===== config.mk =====
export PLATFORM = asap7
export DESIGN_NAME = wb_write_arbiter
export DESIGN_NICKNAME = d
export VERILOG_FILES = /design/src/rtl/wb_write_arbiter.sv
export SDC_FILE = /design/constraint.sdc
export NUM_CORES = 1
export LEC_CHECK = 0
export BUFFER_PORTS_ARGS = -buffer_cell BUFx4_ASAP7_75t_R
export CAP_MARGIN = 20
export CORE_ASPECT_RATIO = 0.9
export CORE_MARGIN = 1
export CORE_UTILIZATION = 40
export CORNER = TC
export DETAILED_ROUTE_END_ITERATION = 16
export GPL_ROUTABILITY_DRIVEN = 0
export PLACE_DENSITY = 0.58
export SYNTH_ARGS = -nofsm -noshare
export SYNTH_HDL_FRONTEND = slang
export SYNTH_SLANG_ARGS = --single-unit

===== constraint.sdc =====
# times in ps, capacitances in fF
create_clock -name clk -period 600 [get_ports clk]
set_input_delay 60 -clock clk [delete_from_list [all_inputs] [get_ports clk]]
set_output_delay 60 -clock clk [all_outputs]
set_load 5 [all_outputs]

===== src/rtl/wb_write_arbiter.sv =====
// Writeback-port arbiter: two small requester FIFOs (A = execute, B = load unit)
// drained round-robin into one registered regfile write port, plus a
// per-register pending vector for decode-side RAW/WAW hazard detection.
module wb_write_arbiter #(
    parameter int DATA_W     = 32,
    parameter int ADDR_W     = 5,
    parameter int FIFO_DEPTH = 2,
    parameter int DROP_R0    = 1
) (
    input  logic                    clk,
    input  logic                    rst,
    input  logic                    a_valid,
    output logic                    a_ready,
    input  logic [ADDR_W-1:0]       a_addr,
    input  logic [DATA_W-1:0]       a_data,
    input  logic                    b_valid,
    output logic                    b_ready,
    input  logic [ADDR_W-1:0]       b_addr,
    input  logic [DATA_W-1:0]       b_data,
    output logic                    wr_en,
    output logic [ADDR_W-1:0]       wr_addr,
    output logic [DATA_W-1:0]       wr_data,
    output logic [(2**ADDR_W)-1:0]  pending
);

    localparam int PTR_W = $clog2(FIFO_DEPTH);
    localparam int CNT_W = PTR_W + 1;
    localparam logic [CNT_W-1:0] FULL_CNT = CNT_W'(FIFO_DEPTH);

    // Which requester received the most recent grant; decides the next tie.
    typedef enum logic {
        LAST_A = 1'b0,
        LAST_B = 1'b1
    } last_grant_t;

    // Index 0 is requester A, index 1 is requester B throughout.
    logic [1:0]         in_valid;
    logic [ADDR_W-1:0]  in_addr [2];
    logic [DATA_W-1:0]  in_data [2];

    logic [ADDR_W-1:0]  q_addr [2][FIFO_DEPTH];
    logic [DATA_W-1:0]  q_data [2][FIFO_DEPTH];
    logic [PTR_W-1:0]   wptr [2];
    logic [PTR_W-1:0]   rptr [2];
    logic [CNT_W-1:0]   count [2];

    logic [1:0]         ready;
    logic [1:0]         push;
    logic [1:0]         nonempty;
    logic [1:0]         grant;
    logic               sel;
    logic [ADDR_W-1:0]  head_addr;
    logic [DATA_W-1:0]  head_data;
    last_grant_t        last_grant;

    assign in_valid   = {b_valid, a_valid};
    assign in_addr[0] = a_addr;
    assign in_addr[1] = b_addr;
    assign in_data[0] = a_data;
    assign in_data[1] = b_data;
    assign a_ready    = ready[0];
    assign b_ready    = ready[1];

    // Ready comes only from the registered count, so a full FIFO stays not-ready even while popping.
    always_comb begin
        ready    = '0;
        push     = '0;
        nonempty = '0;
        for (int i = 0; i < 2; i++) begin
            ready[i]    = (count[i] != FULL_CNT);
            push[i]     = in_valid[i] && ready[i];
            nonempty[i] = (count[i] != '0);
        end
    end

    // Round-robin choice on registered occupancy; on a tie the requester not granted last wins.
    always_comb begin
        grant = 2'b00;
        sel   = 1'b0;
        if (nonempty[0] && nonempty[1]) begin
            sel        = (last_grant == LAST_A);
            grant[sel] = 1'b1;
        end else if (nonempty[0]) begin
            sel      = 1'b0;
            grant[0] = 1'b1;
        end else if (nonempty[1]) begin
            sel      = 1'b1;
            grant[1] = 1'b1;
        end
        head_addr = q_addr[sel][rptr[sel]];
        head_data = q_data[sel][rptr[sel]];
    end

    // FIFO control, round-robin pointer and the registered write port.
    always_ff @(posedge clk or posedge rst) begin
        if (rst) begin
            for (int i = 0; i < 2; i++) begin
                wptr[i]  <= '0;
                rptr[i]  <= '0;
                count[i] <= '0;
            end
            last_grant <= LAST_B;
            wr_en      <= 1'b0;
            wr_addr    <= '0;
            wr_data    <= '0;
        end else begin
            for (int i = 0; i < 2; i++) begin
                if (push[i]) begin
                    wptr[i] <= wptr[i] + PTR_W'(1);
                end
                if (grant[i]) begin
                    rptr[i] <= rptr[i] + PTR_W'(1);
                end
                count[i] <= count[i] + CNT_W'(push[i]) - CNT_W'(grant[i]);
            end
            if (grant != 2'b00) begin
                last_grant <= sel ? LAST_B : LAST_A;
                wr_addr    <= head_addr;
                wr_data    <= head_data;
                wr_en      <= !((DROP_R0 != 0) && (head_addr == '0));
            end else begin
                wr_en <= 1'b0;
            end
        end
    end

    // Entry storage needs no reset; the counts alone decide which slots are live.
    always_ff @(posedge clk) begin
        for (int i = 0; i < 2; i++) begin
            if (push[i]) begin
                q_addr[i][wptr[i]] <= in_addr[i];
                q_data[i][wptr[i]] <= in_data[i];
            end
        end
    end

    // Pending marks every register targeted by a live FIFO entry or by the write now issuing.
    always_comb begin
        pending = '0;
        for (int i = 0; i < 2; i++) begin
            for (int k = 0; k < FIFO_DEPTH; k++) begin
                if (CNT_W'(k) < count[i]) begin
                    pending[q_addr[i][rptr[i] + PTR_W'(k)]] = 1'b1;
                end
            end
        end
        if (wr_en) begin
            pending[wr_addr] = 1'b1;
        end
        if (DROP_R0 != 0) begin
            pending[0] = 1'b0;
        end
    end

endmodule


# Word-level counts from Yosys, hierarchy flattened
# Memories as Yosys holds them, arrays and structs flattened.
# Index checks and enable logic that the tools add are counted.
word_totals:
  ramBits: 148
  word_cells: 136
  in_bits: 78
  register_bits: 47
  mem_count: 2
  out_inout_bits: 72
classes:
  eq_ne: 2
  n_reduce_logical: 16
  n_addsub: 8
  bitwise: 13
  magnitude_cmp: 26
  n_mux: 59
memory_table:
  columns: ["name", "words", "word_bits", "rd", "rd_clocked_by_memory_dff", "wr", "line", "rtl"]
  rows:
  - ["q_data", 2, 64, 1, 0, 2, "42", "logic [DATA_W-1:0] q_data [2][FIFO_DEPTH];"]
  - ["q_addr", 2, 10, 3, 0, 2, "41", "logic [ADDR_W-1:0] q_addr [2][FIFO_DEPTH];"]
op_table:
  columns: ["op", "n"]
  rows:
  - ["$mux W32", 10]
  - ["$mux W64", 2]
  - ["$or A32 B32 Y32", 4]
  - ["$mux W5", 17]
  - ["$demux W32 S1", 2]
  - ["$lt A5 B6 Y1 const B", 5]
  - ["$demux W1 S5", 5]
  - ["$ge A5 B1 Y1 const B", 5]
  - ["$mux W10", 2]
  - ["$mux W1", 17]
  - ["$ge A2 B2 Y1 const B", 8]
  - ["$not A1 Y2", 8]
  - ["$logic_and A1 B1 Y1", 11]
  - ["$demux W5 S1", 2]
  - ["$lt A1 B2 Y1 const A", 4]
  - ["$reduce_bool A2 Y1", 3]
  - ["$logic_not A5 Y1", 1]
  - ["$add A1 B1 Y1 const B", 4]
  - ["$add A2 B1 Y2", 2]
  - ["$lt A2 B1 Y1 const B", 2]
  - ["$ne A2 B2 Y1 const B", 2]
  - ["$sub A2 B1 Y2", 2]
  - ["$lt A1 B2 Y1 const B", 1]
  - ["$mux W2", 1]
  - ["other kinds (4)", 4]

# Logic depth before layout (Yosys ltp)
# Gate-level depths: netlist (run 1).
logic_depth:
  ltp_word: 17
  depth_mapped: 8
  depth_no_buf: 5

# Worst setup path before layout (run 1)
# No wires, ideal clock.
synth_timing:
  path_kind: "register to output"
  from: "reg rptr[1] (netlist name)"
  to: "out pending[27]"
  path_buffers: 1
  stages_incl_launch_ff: 6
  setup_slack_ps: 270.4
  arrival_time_ps: 269.6
  required_ps: 540.0
  path_cell_list: "DFFASRHQNx1 BUFx2 AO32x1 AND2x2 AO222x2 AO221x1"
synth_via:
  elab_chain_cells: 17
  word_cells_on_any_way: 28
  classes_between: "1 x add/sub; 4 x order compare; 15 x mux; 6 x bitwise; 2 x reduce/logical"
synth_rtl:
  columns: ["item", "line", "rtl"]
  rows:
  - ["from (decl)", "44", "logic [PTR_W-1:0] rptr [2];"]
  - ["from (signal, indexed assignment)", "112", "rptr[i] <= rptr[i] + PTR_W'(1);"]
  - ["$add A1 B1 Y1 / $not A1 Y2 (equally long branches)", "143", "pending[q_addr[i][rptr[i] + PTR_W'(k)]] = 1'b1;"]
  - ["$not A1 Y2 (not written as such) / $mux W5 (equally long branches)", "143", null]
  - ["$mux W5 (not written as such) (2 in a row)", "143", null]
  - ["$mux W5 (not written as such), or another cell as far along", "143", null]
  - ["$lt A5 B6 Y1 (not written as such), or another cell as far along", "143", null]
  - ["$logic_and A1 B1 Y1 (not written as such) / $mux W1 (equally long branches)", "143", null]
  - ["$mux W1 (not written as such) / $demux W1 S5 (equally long branches)", "143", null]
  - ["$demux W1 S5 / $mux W32 (equally long branches)", "143, 142", null]
  - ["$or A32 B32 Y32 (no source line)", null, null]
  - ["$mux W32 *", "142", "if (CNT_W'(k) < count[i]) begin"]
  - ["$or A32 B32 Y32 (no source line)", null, null]
  - ["$mux W32 *", "142", null]
  - ["$or A32 B32 Y32 (no source line)", null, null]
  - ["$mux W32 *", "142", null]
  - ["$or A32 B32 Y32 (no source line)", null, null]
  - ["$mux W32 *", "147", "if (wr_en) begin"]
  - ["to (decl)", "23", "output logic [(2**ADDR_W)-1:0] pending"]
# Mark *: on every way between the ends. The rest lies on a longest branch, timed or not. The select of a mux whose other input is x is not followed.

# Final worst setup path (run 1)
# Same ends and word-level chain as after synthesis.

==> impl_metrics.py, run 1 <==
metrics = {
    "run_status": {
        "outcome": "finished, final reports clean",
    },
    "grt": {
        "grt_remaining_overflow": 0,
        "grt_pass1_vias": 10300,
        "grt_usage_pct": 9.80,
        "grt_pass1_wl_um": 5640,
        "grt_max_degree": 66,
    },
    "floorplan": {
        "fp.dieH_um": 20.4,
        "ios": 150,
        "dieWidth_um": 22.4,
        "die_area_um2": 458,
        "core_um2": 369,
        "initial_core_util_pct": 40.7,
        "rows": 67,
    },
    "clocking": {
        "cts_root_buf": "BUFx4",
        "clockBufferDepth": 2,
        "cts_tree": "built",
        "cts_setup_buffers": 0,
        "clock_latency_ps": 89,
        "post_cts_resized": 0,
        "cts_max_level": 4,
        "hold_buffers": 73,
        "cts_made_buffers": 17,
        "path_clk_slew_ps": 21,
        "cts.sinks": 195,
    },
    "cells_and_area": {
        "final_common_cell": "AO21x1",
        "fill_cells": 1968,
        "drive_gt1_share_pct": 39.3,
        "final-seq-area_um2": 61.0,
        "syn2layout_area_growth_pct": 17.9,
        "finalNonFillerCells": 1534,
        "layout_common_cells": "172 x AO21x1, 162 x NOR2x1, 149 x BUFx4, 148 x DFFHQNx1, 98 x OR2x2",
        "antenna_cells": 0,
        "multi_input_area_um2": 79.6,
        "layout.nets": 1465,
    },
    "setup_path": {
        "critPathLaunch": "rptr[1]$_DFFE_PP0P_",
        "cp.required_ps": 540,
        "r2r-end": "q_data[1][10]$_DFFE_PP_",
        "crit_type": "reg -> out",
        "cp_max_fo": 57,
        "critical_path.startpoint_type": "register",
        "r2r-start": "count[1]$_DFF_PP0_",
        "r2r_cells": 6,
        "reg2reg_slack_ps": 210,
        "cp-end-kind": "primary output",
        "crit_path_end": "pending[27]",
        "cp_data_arrival_time_ps": 477,
    },
    "detailed_routing": {
        "wl_um": 3690,
        "ant_nets": 0,
        "drt-initial-drc-count": 241,
        "vias_per_cell": 7.40,
        "drc": 0,
        "vias": 11300,
        "routedWlPerCell_um": 2.40,
        "first_pass_iters": 4,
    },
    "sta": {
        "setup_viol": 0,
        "final_hold_viol_count": 0,
        "tns_ps": 0,
        "drv_slew": 0,
        "finalCriticalPeriod_ps": 537,
        "tightest_slew_ps": 237,
        "timing.fmax_mhz": 1860,
        "post-route-period-util_pct": 89.4,
        "slew_headroom_pct": 25.9,
        "rsz0062_at_grt": "no",
        "clock_skew_ps": 7.56,
    },
    "yosys": {
        "yosysWarnings": 1,
        "netlist_area_um2": 150,
        "ys_types": 36,
        "netlist_instances": 1160,
        "syn_area_per_cell_um2": 0.130,
        "ys_seq_area_share_pct": 40.5,
        "synth-seq-cells": 195,
    },
    "pwr": {
        "vdd_drop_max_mv": 4.67,
        "power_density_nw_per_um2": 15900,
        "design_power_total_uw": 2820,
        "p_leak_uw": 0.148,
    },
    "placement": {
        "dp.final_hpwl_um": 2570,
        "dp_cells": 1425,
        "numPortBuffers": 148,
    },
    "hold_path": {
        "hold_class": "in -> reg",
    },
    "job": {
        "drv_cap": 0,
    },
}
cells by family after synthesis:
family | after synthesis | synth area share (%)
buffers and inverters | 135 | 6.51
XOR/XNOR | 3 | 0.320
AND/OR/NAND/NOR | 421 | 24.9
AO/OA/AOI/OAI | 404 | 27.7
other | 2 | 0.0582
flip-flops | 195 | 40.5
layout make-up:
type / count / share of cell area [%]
timing repair buffer: 238 / 12.4
tie: 48 / 1.18
clock buffer: 18 / 1.96
clock inverter: 14 / 1.56
multi-input combinational: 828 / 44.9
inverter: 59 / 1.50
tap: 134 / 2.20
sequential: 195 / 34.4
critical path, cell delays in order, from the launching register on:
cell and delay (ps):
DFFASRHQNx1 64, BUFx3 81, NOR2x2 35, AO21x1 52
AND2x2 38, AO222x2 42, AO221x1 31, BUFx4 31
Yosys cell counts, drive strengths merged:
library cell	instances	area (um^2)
AO21	173	15.1
NOR2	164	14.5
DFFHQN	148	43.2
OR2	98	8.57
BUF	76	7.17
OA21	75	7.65
INV	59	2.62
AND2	55	4.99
AND3	52	4.55
AOI21	48	5.60
DFFASRHQN	47	17.8
AO32	40	4.67
OR3	38	3.32
OA211	36	4.20
AO22	25	3.28
NAND2	10	1.05
XNOR2	3	0.481
AOI211	2	0.350
OAI21	2	0.233
OR4	2	0.204
AND4	1	0.102
AO221	1	0.146
AO222	1	0.175
NOR3	1	0.160
OA31	1	0.219
TIEHI	1	0.0437
TIELO	1	0.0437
per-stage QoR:
stage	area (um^2)	hold slack, ps	util, %	setup WS, ps
floorplan	152	56.0	-	270
global placement	165	58.1	44.8	167
detailed placement	165	57.9	44.8	165
CTS	177	0.101	48.0	68.1
global route	177	8.39	48.0	46.4
finish	177	15.4	48.0	63.4
sequential cells by signal, indices dropped and copies added (netlist names):
signal      cells
q_addr         20
wr_data        32
rptr            2
wr_addr         5
last_grant      1
wptr            2
count           4
q_data        128
wr_en           1
how the worst min path moves through the flow:
stage                             from                 endpoint  slack [ps]  depth (start not counted)
3_3_place_gp   wr_data[27]$_DFFE_PP0P_  wr_data[27]$_DFFE_PP0P_          58                          1
2_1_floorplan   wr_data[0]$_DFFE_PP0P_   wr_data[0]$_DFFE_PP0P_          56                          1
4_1_cts                     b_data[18]  q_data[1][18]$_DFFE_PP_         0.1                          2
3_5_place_dp   wr_data[14]$_DFFE_PP0P_  wr_data[14]$_DFFE_PP0P_          58                          1
5_1_grt                      b_data[3]  q_data[1][35]$_DFFE_PP_           8                          3
6_report                     b_data[5]   q_data[1][5]$_DFFE_PP_          15                          3
layer usage:
metal / global-route usage, % / up-vias / routed length (um)
M6: 0 / 0 / 1
M2: 23.5 / 6081 / 1500
M4: 2.92 / 137 / 359
M3: 19.1 / 715 / 1720
M5: 2.43 / 4 / 114
M1: - / 4410 / -
M7: 0 / - / 0
power by group:
group	internal, uW	total [uW]	switching (uW)
registers	735	895	160
logic	779	1610	831
clock network	140	312	173
total	1650	2820	1160
Power figures use the tool's default switching activity.
==> run 2, diff against run 1 <==
Settings changed: CTS_BUF_LIST set to BUFx8_ASAP7_75t_R.
==> impl_metrics.py, run 2 (synthesis gave the netlist of run 1 again) <==
metrics = {
    "run_status": {
        "outcome": "finished, final reports clean",
    },
    "setup_path": {
        "crit_family": "simple AND/OR/NAND/NOR gates",
        "cp_data_arrival_time_ps": 454,
        "cp_max_fo": 57,
        "critPathLaunch": "rptr[0]$_DFFE_PP0P_",
        "reg2reg_slack_ps": 212,
        "crit_type": "reg -> out",
        "path_cells": "BUFx3, NAND2x1, OA21x2, NOR3x1, AO32x1, OR3x1, BUFx4",
        "crit_buf_inv": 2,
        "crit_path_max_incr_delay_ps": 72,
        "r2r_cells": 6,
        "cp.depth": 7,
        "cpMaxStageDelayCell": "BUFx3",
        "critical_path.startpoint_type": "register",
        "cp.required_ps": 540,
        "cp-end-kind": "primary output",
        "r2r-start": "count[1]$_DFF_PP0_",
    },
    "grt": {
        "grt_max_degree": 66,
        "grt_pass1_vias": 9907,
        "grt_usage_pct": 9.70,
        "grt_remaining_overflow": 0,
        "grt_pass1_wl_um": 5560,
    },
    "clocking": {
        "clock_latency_ps": 69,
        "cts_tree": "built",
        "cts_made_buffers": 17,
        "cts_setup_buffers": 0,
        "hold_buffers": 0,
        "cts.sinks": 195,
        "path_clk_slew_ps": 24,
        "clockBufferDepth": 2,
        "post_cts_resized": 0,
        "cts_root_buf": "BUFx8",
        "cts_max_level": 4,
    },
    "detailed_routing": {
        "routedWlPerCell_um": 2.52,
        "wl_m3_um": 1690,
        "top_layer": "M6",
        "wl_m2_um": 1480,
        "vias_per_cell": 7.57,
        "drt-initial-drc-count": 290,
        "first_pass_iters": 4,
        "drc": 0,
        "wl_um": 3670,
        "vias": 11000,
        "dr_wl_m4_um": 370,
        "ant_nets": 0,
    },
    "cells_and_area": {
        "drive_gt1_share_pct": 35.8,
        "finalNonFillerCells": 1457,
        "layout.nets": 1388,
        "final_common_cell": "AO21x1",
        "final_area_um2": 171,
        "fill_cells": 1971,
        "syn2layout_area_growth_pct": 14.0,
        "layout_common_cells": "172 x AO21x1, 162 x NOR2x1, 148 x BUFx4, 148 x DFFHQNx1, 98 x OR2x2",
        "antenna_cells": 0,
        "largest_reg_flops": 128,
    },
    "floorplan": {
        "fp.dieH_um": 20.4,
        "die_area_um2": 458,
        "rows": 67,
        "initial_core_util_pct": 40.7,
        "core_um2": 369,
        "dieWidth_um": 22.4,
        "ios": 150,
    },
    "sta": {
        "tightest_slew_ps": 233,
        "finalCriticalPeriod_ps": 514,
        "rsz0062_at_grt": "no",
        "clock_skew_ps": 7.33,
        "setup_viol": 0,
        "timing.fmax_mhz": 1950,
        "tns_ps": 0,
        "whs_ps": 16.8,
        "post-route-period-util_pct": 85.6,
        "slew_headroom_pct": 27.2,
        "drv_slew": 0,
        "final_hold_viol_count": 0,
    },
    "placement": {
        "numPortBuffers": 148,
        "dp.final_hpwl_um": 2570,
        "dp_cells": 1425,
        "dpl_cell_area_um2": 165,
    },
    "pwr": {
        "design_power_total_uw": 2790,
        "p_leak_uw": 0.142,
        "power_density_nw_per_um2": 16300,
        "vdd_drop_max_mv": 4.63,
    },
    "hold_path": {
        "hold_class": "in -> reg",
        "min_from": "b_data[10]",
        "whs_path_depth": 2,
    },
    "job": {
        "drv_cap": 0,
    },
}
[run 2: stage by stage]
step                setup WS (ps)  utilization, %
finish                       86.2            46.4
CTS                          88.9            46.4
floorplan                     270               -
global placement              167            44.8
global route                 69.5            46.4
detailed placement            165            44.8
[run 2: worst paths after layout]
kind / end
max: pending[8]
max in group asynchronous: last_grant$_DFFE_PP1P_
max reg2reg: wr_data[26]$_DFFE_PP0P_
min: q_data[1][10]$_DFFE_PP_
min in group asynchronous: wr_data[20]$_DFFE_PP0P_
min reg2reg: wr_data[31]$_DFFE_PP0P_
[run 2: power by group]
group / switching, uW / internal (uW)
clock: 168 / 122
combinational: 829 / 773
sequential: 161 / 734
total: 1160 / 1630
[run 2: layout make-up]
| type | instances | area, um^2 | share of cell area (%) |
|---|---|---|---|
| multi-input cells | 828 | 79.6 | 46.4 |
| flip-flops and latches | 195 | 61.0 | 35.6 |
| repair buffers | 161 | 16.3 | 9.51 |
| well taps | 134 | 3.91 | 2.28 |
| clock buffers | 18 | 3.15 | 1.84 |
| clock inverters | 14 | 2.77 | 1.62 |
| inverters | 59 | 2.65 | 1.55 |
| tie cells | 48 | 2.10 | 1.22 |
[run 2: layer usage]
metal	up-vias	track usage, %
M4	134	3.14
M7	-	0
M1	4256	-
M2	5928	23.1
M5	2	2.59
M6	0	0
M3	714	18.7
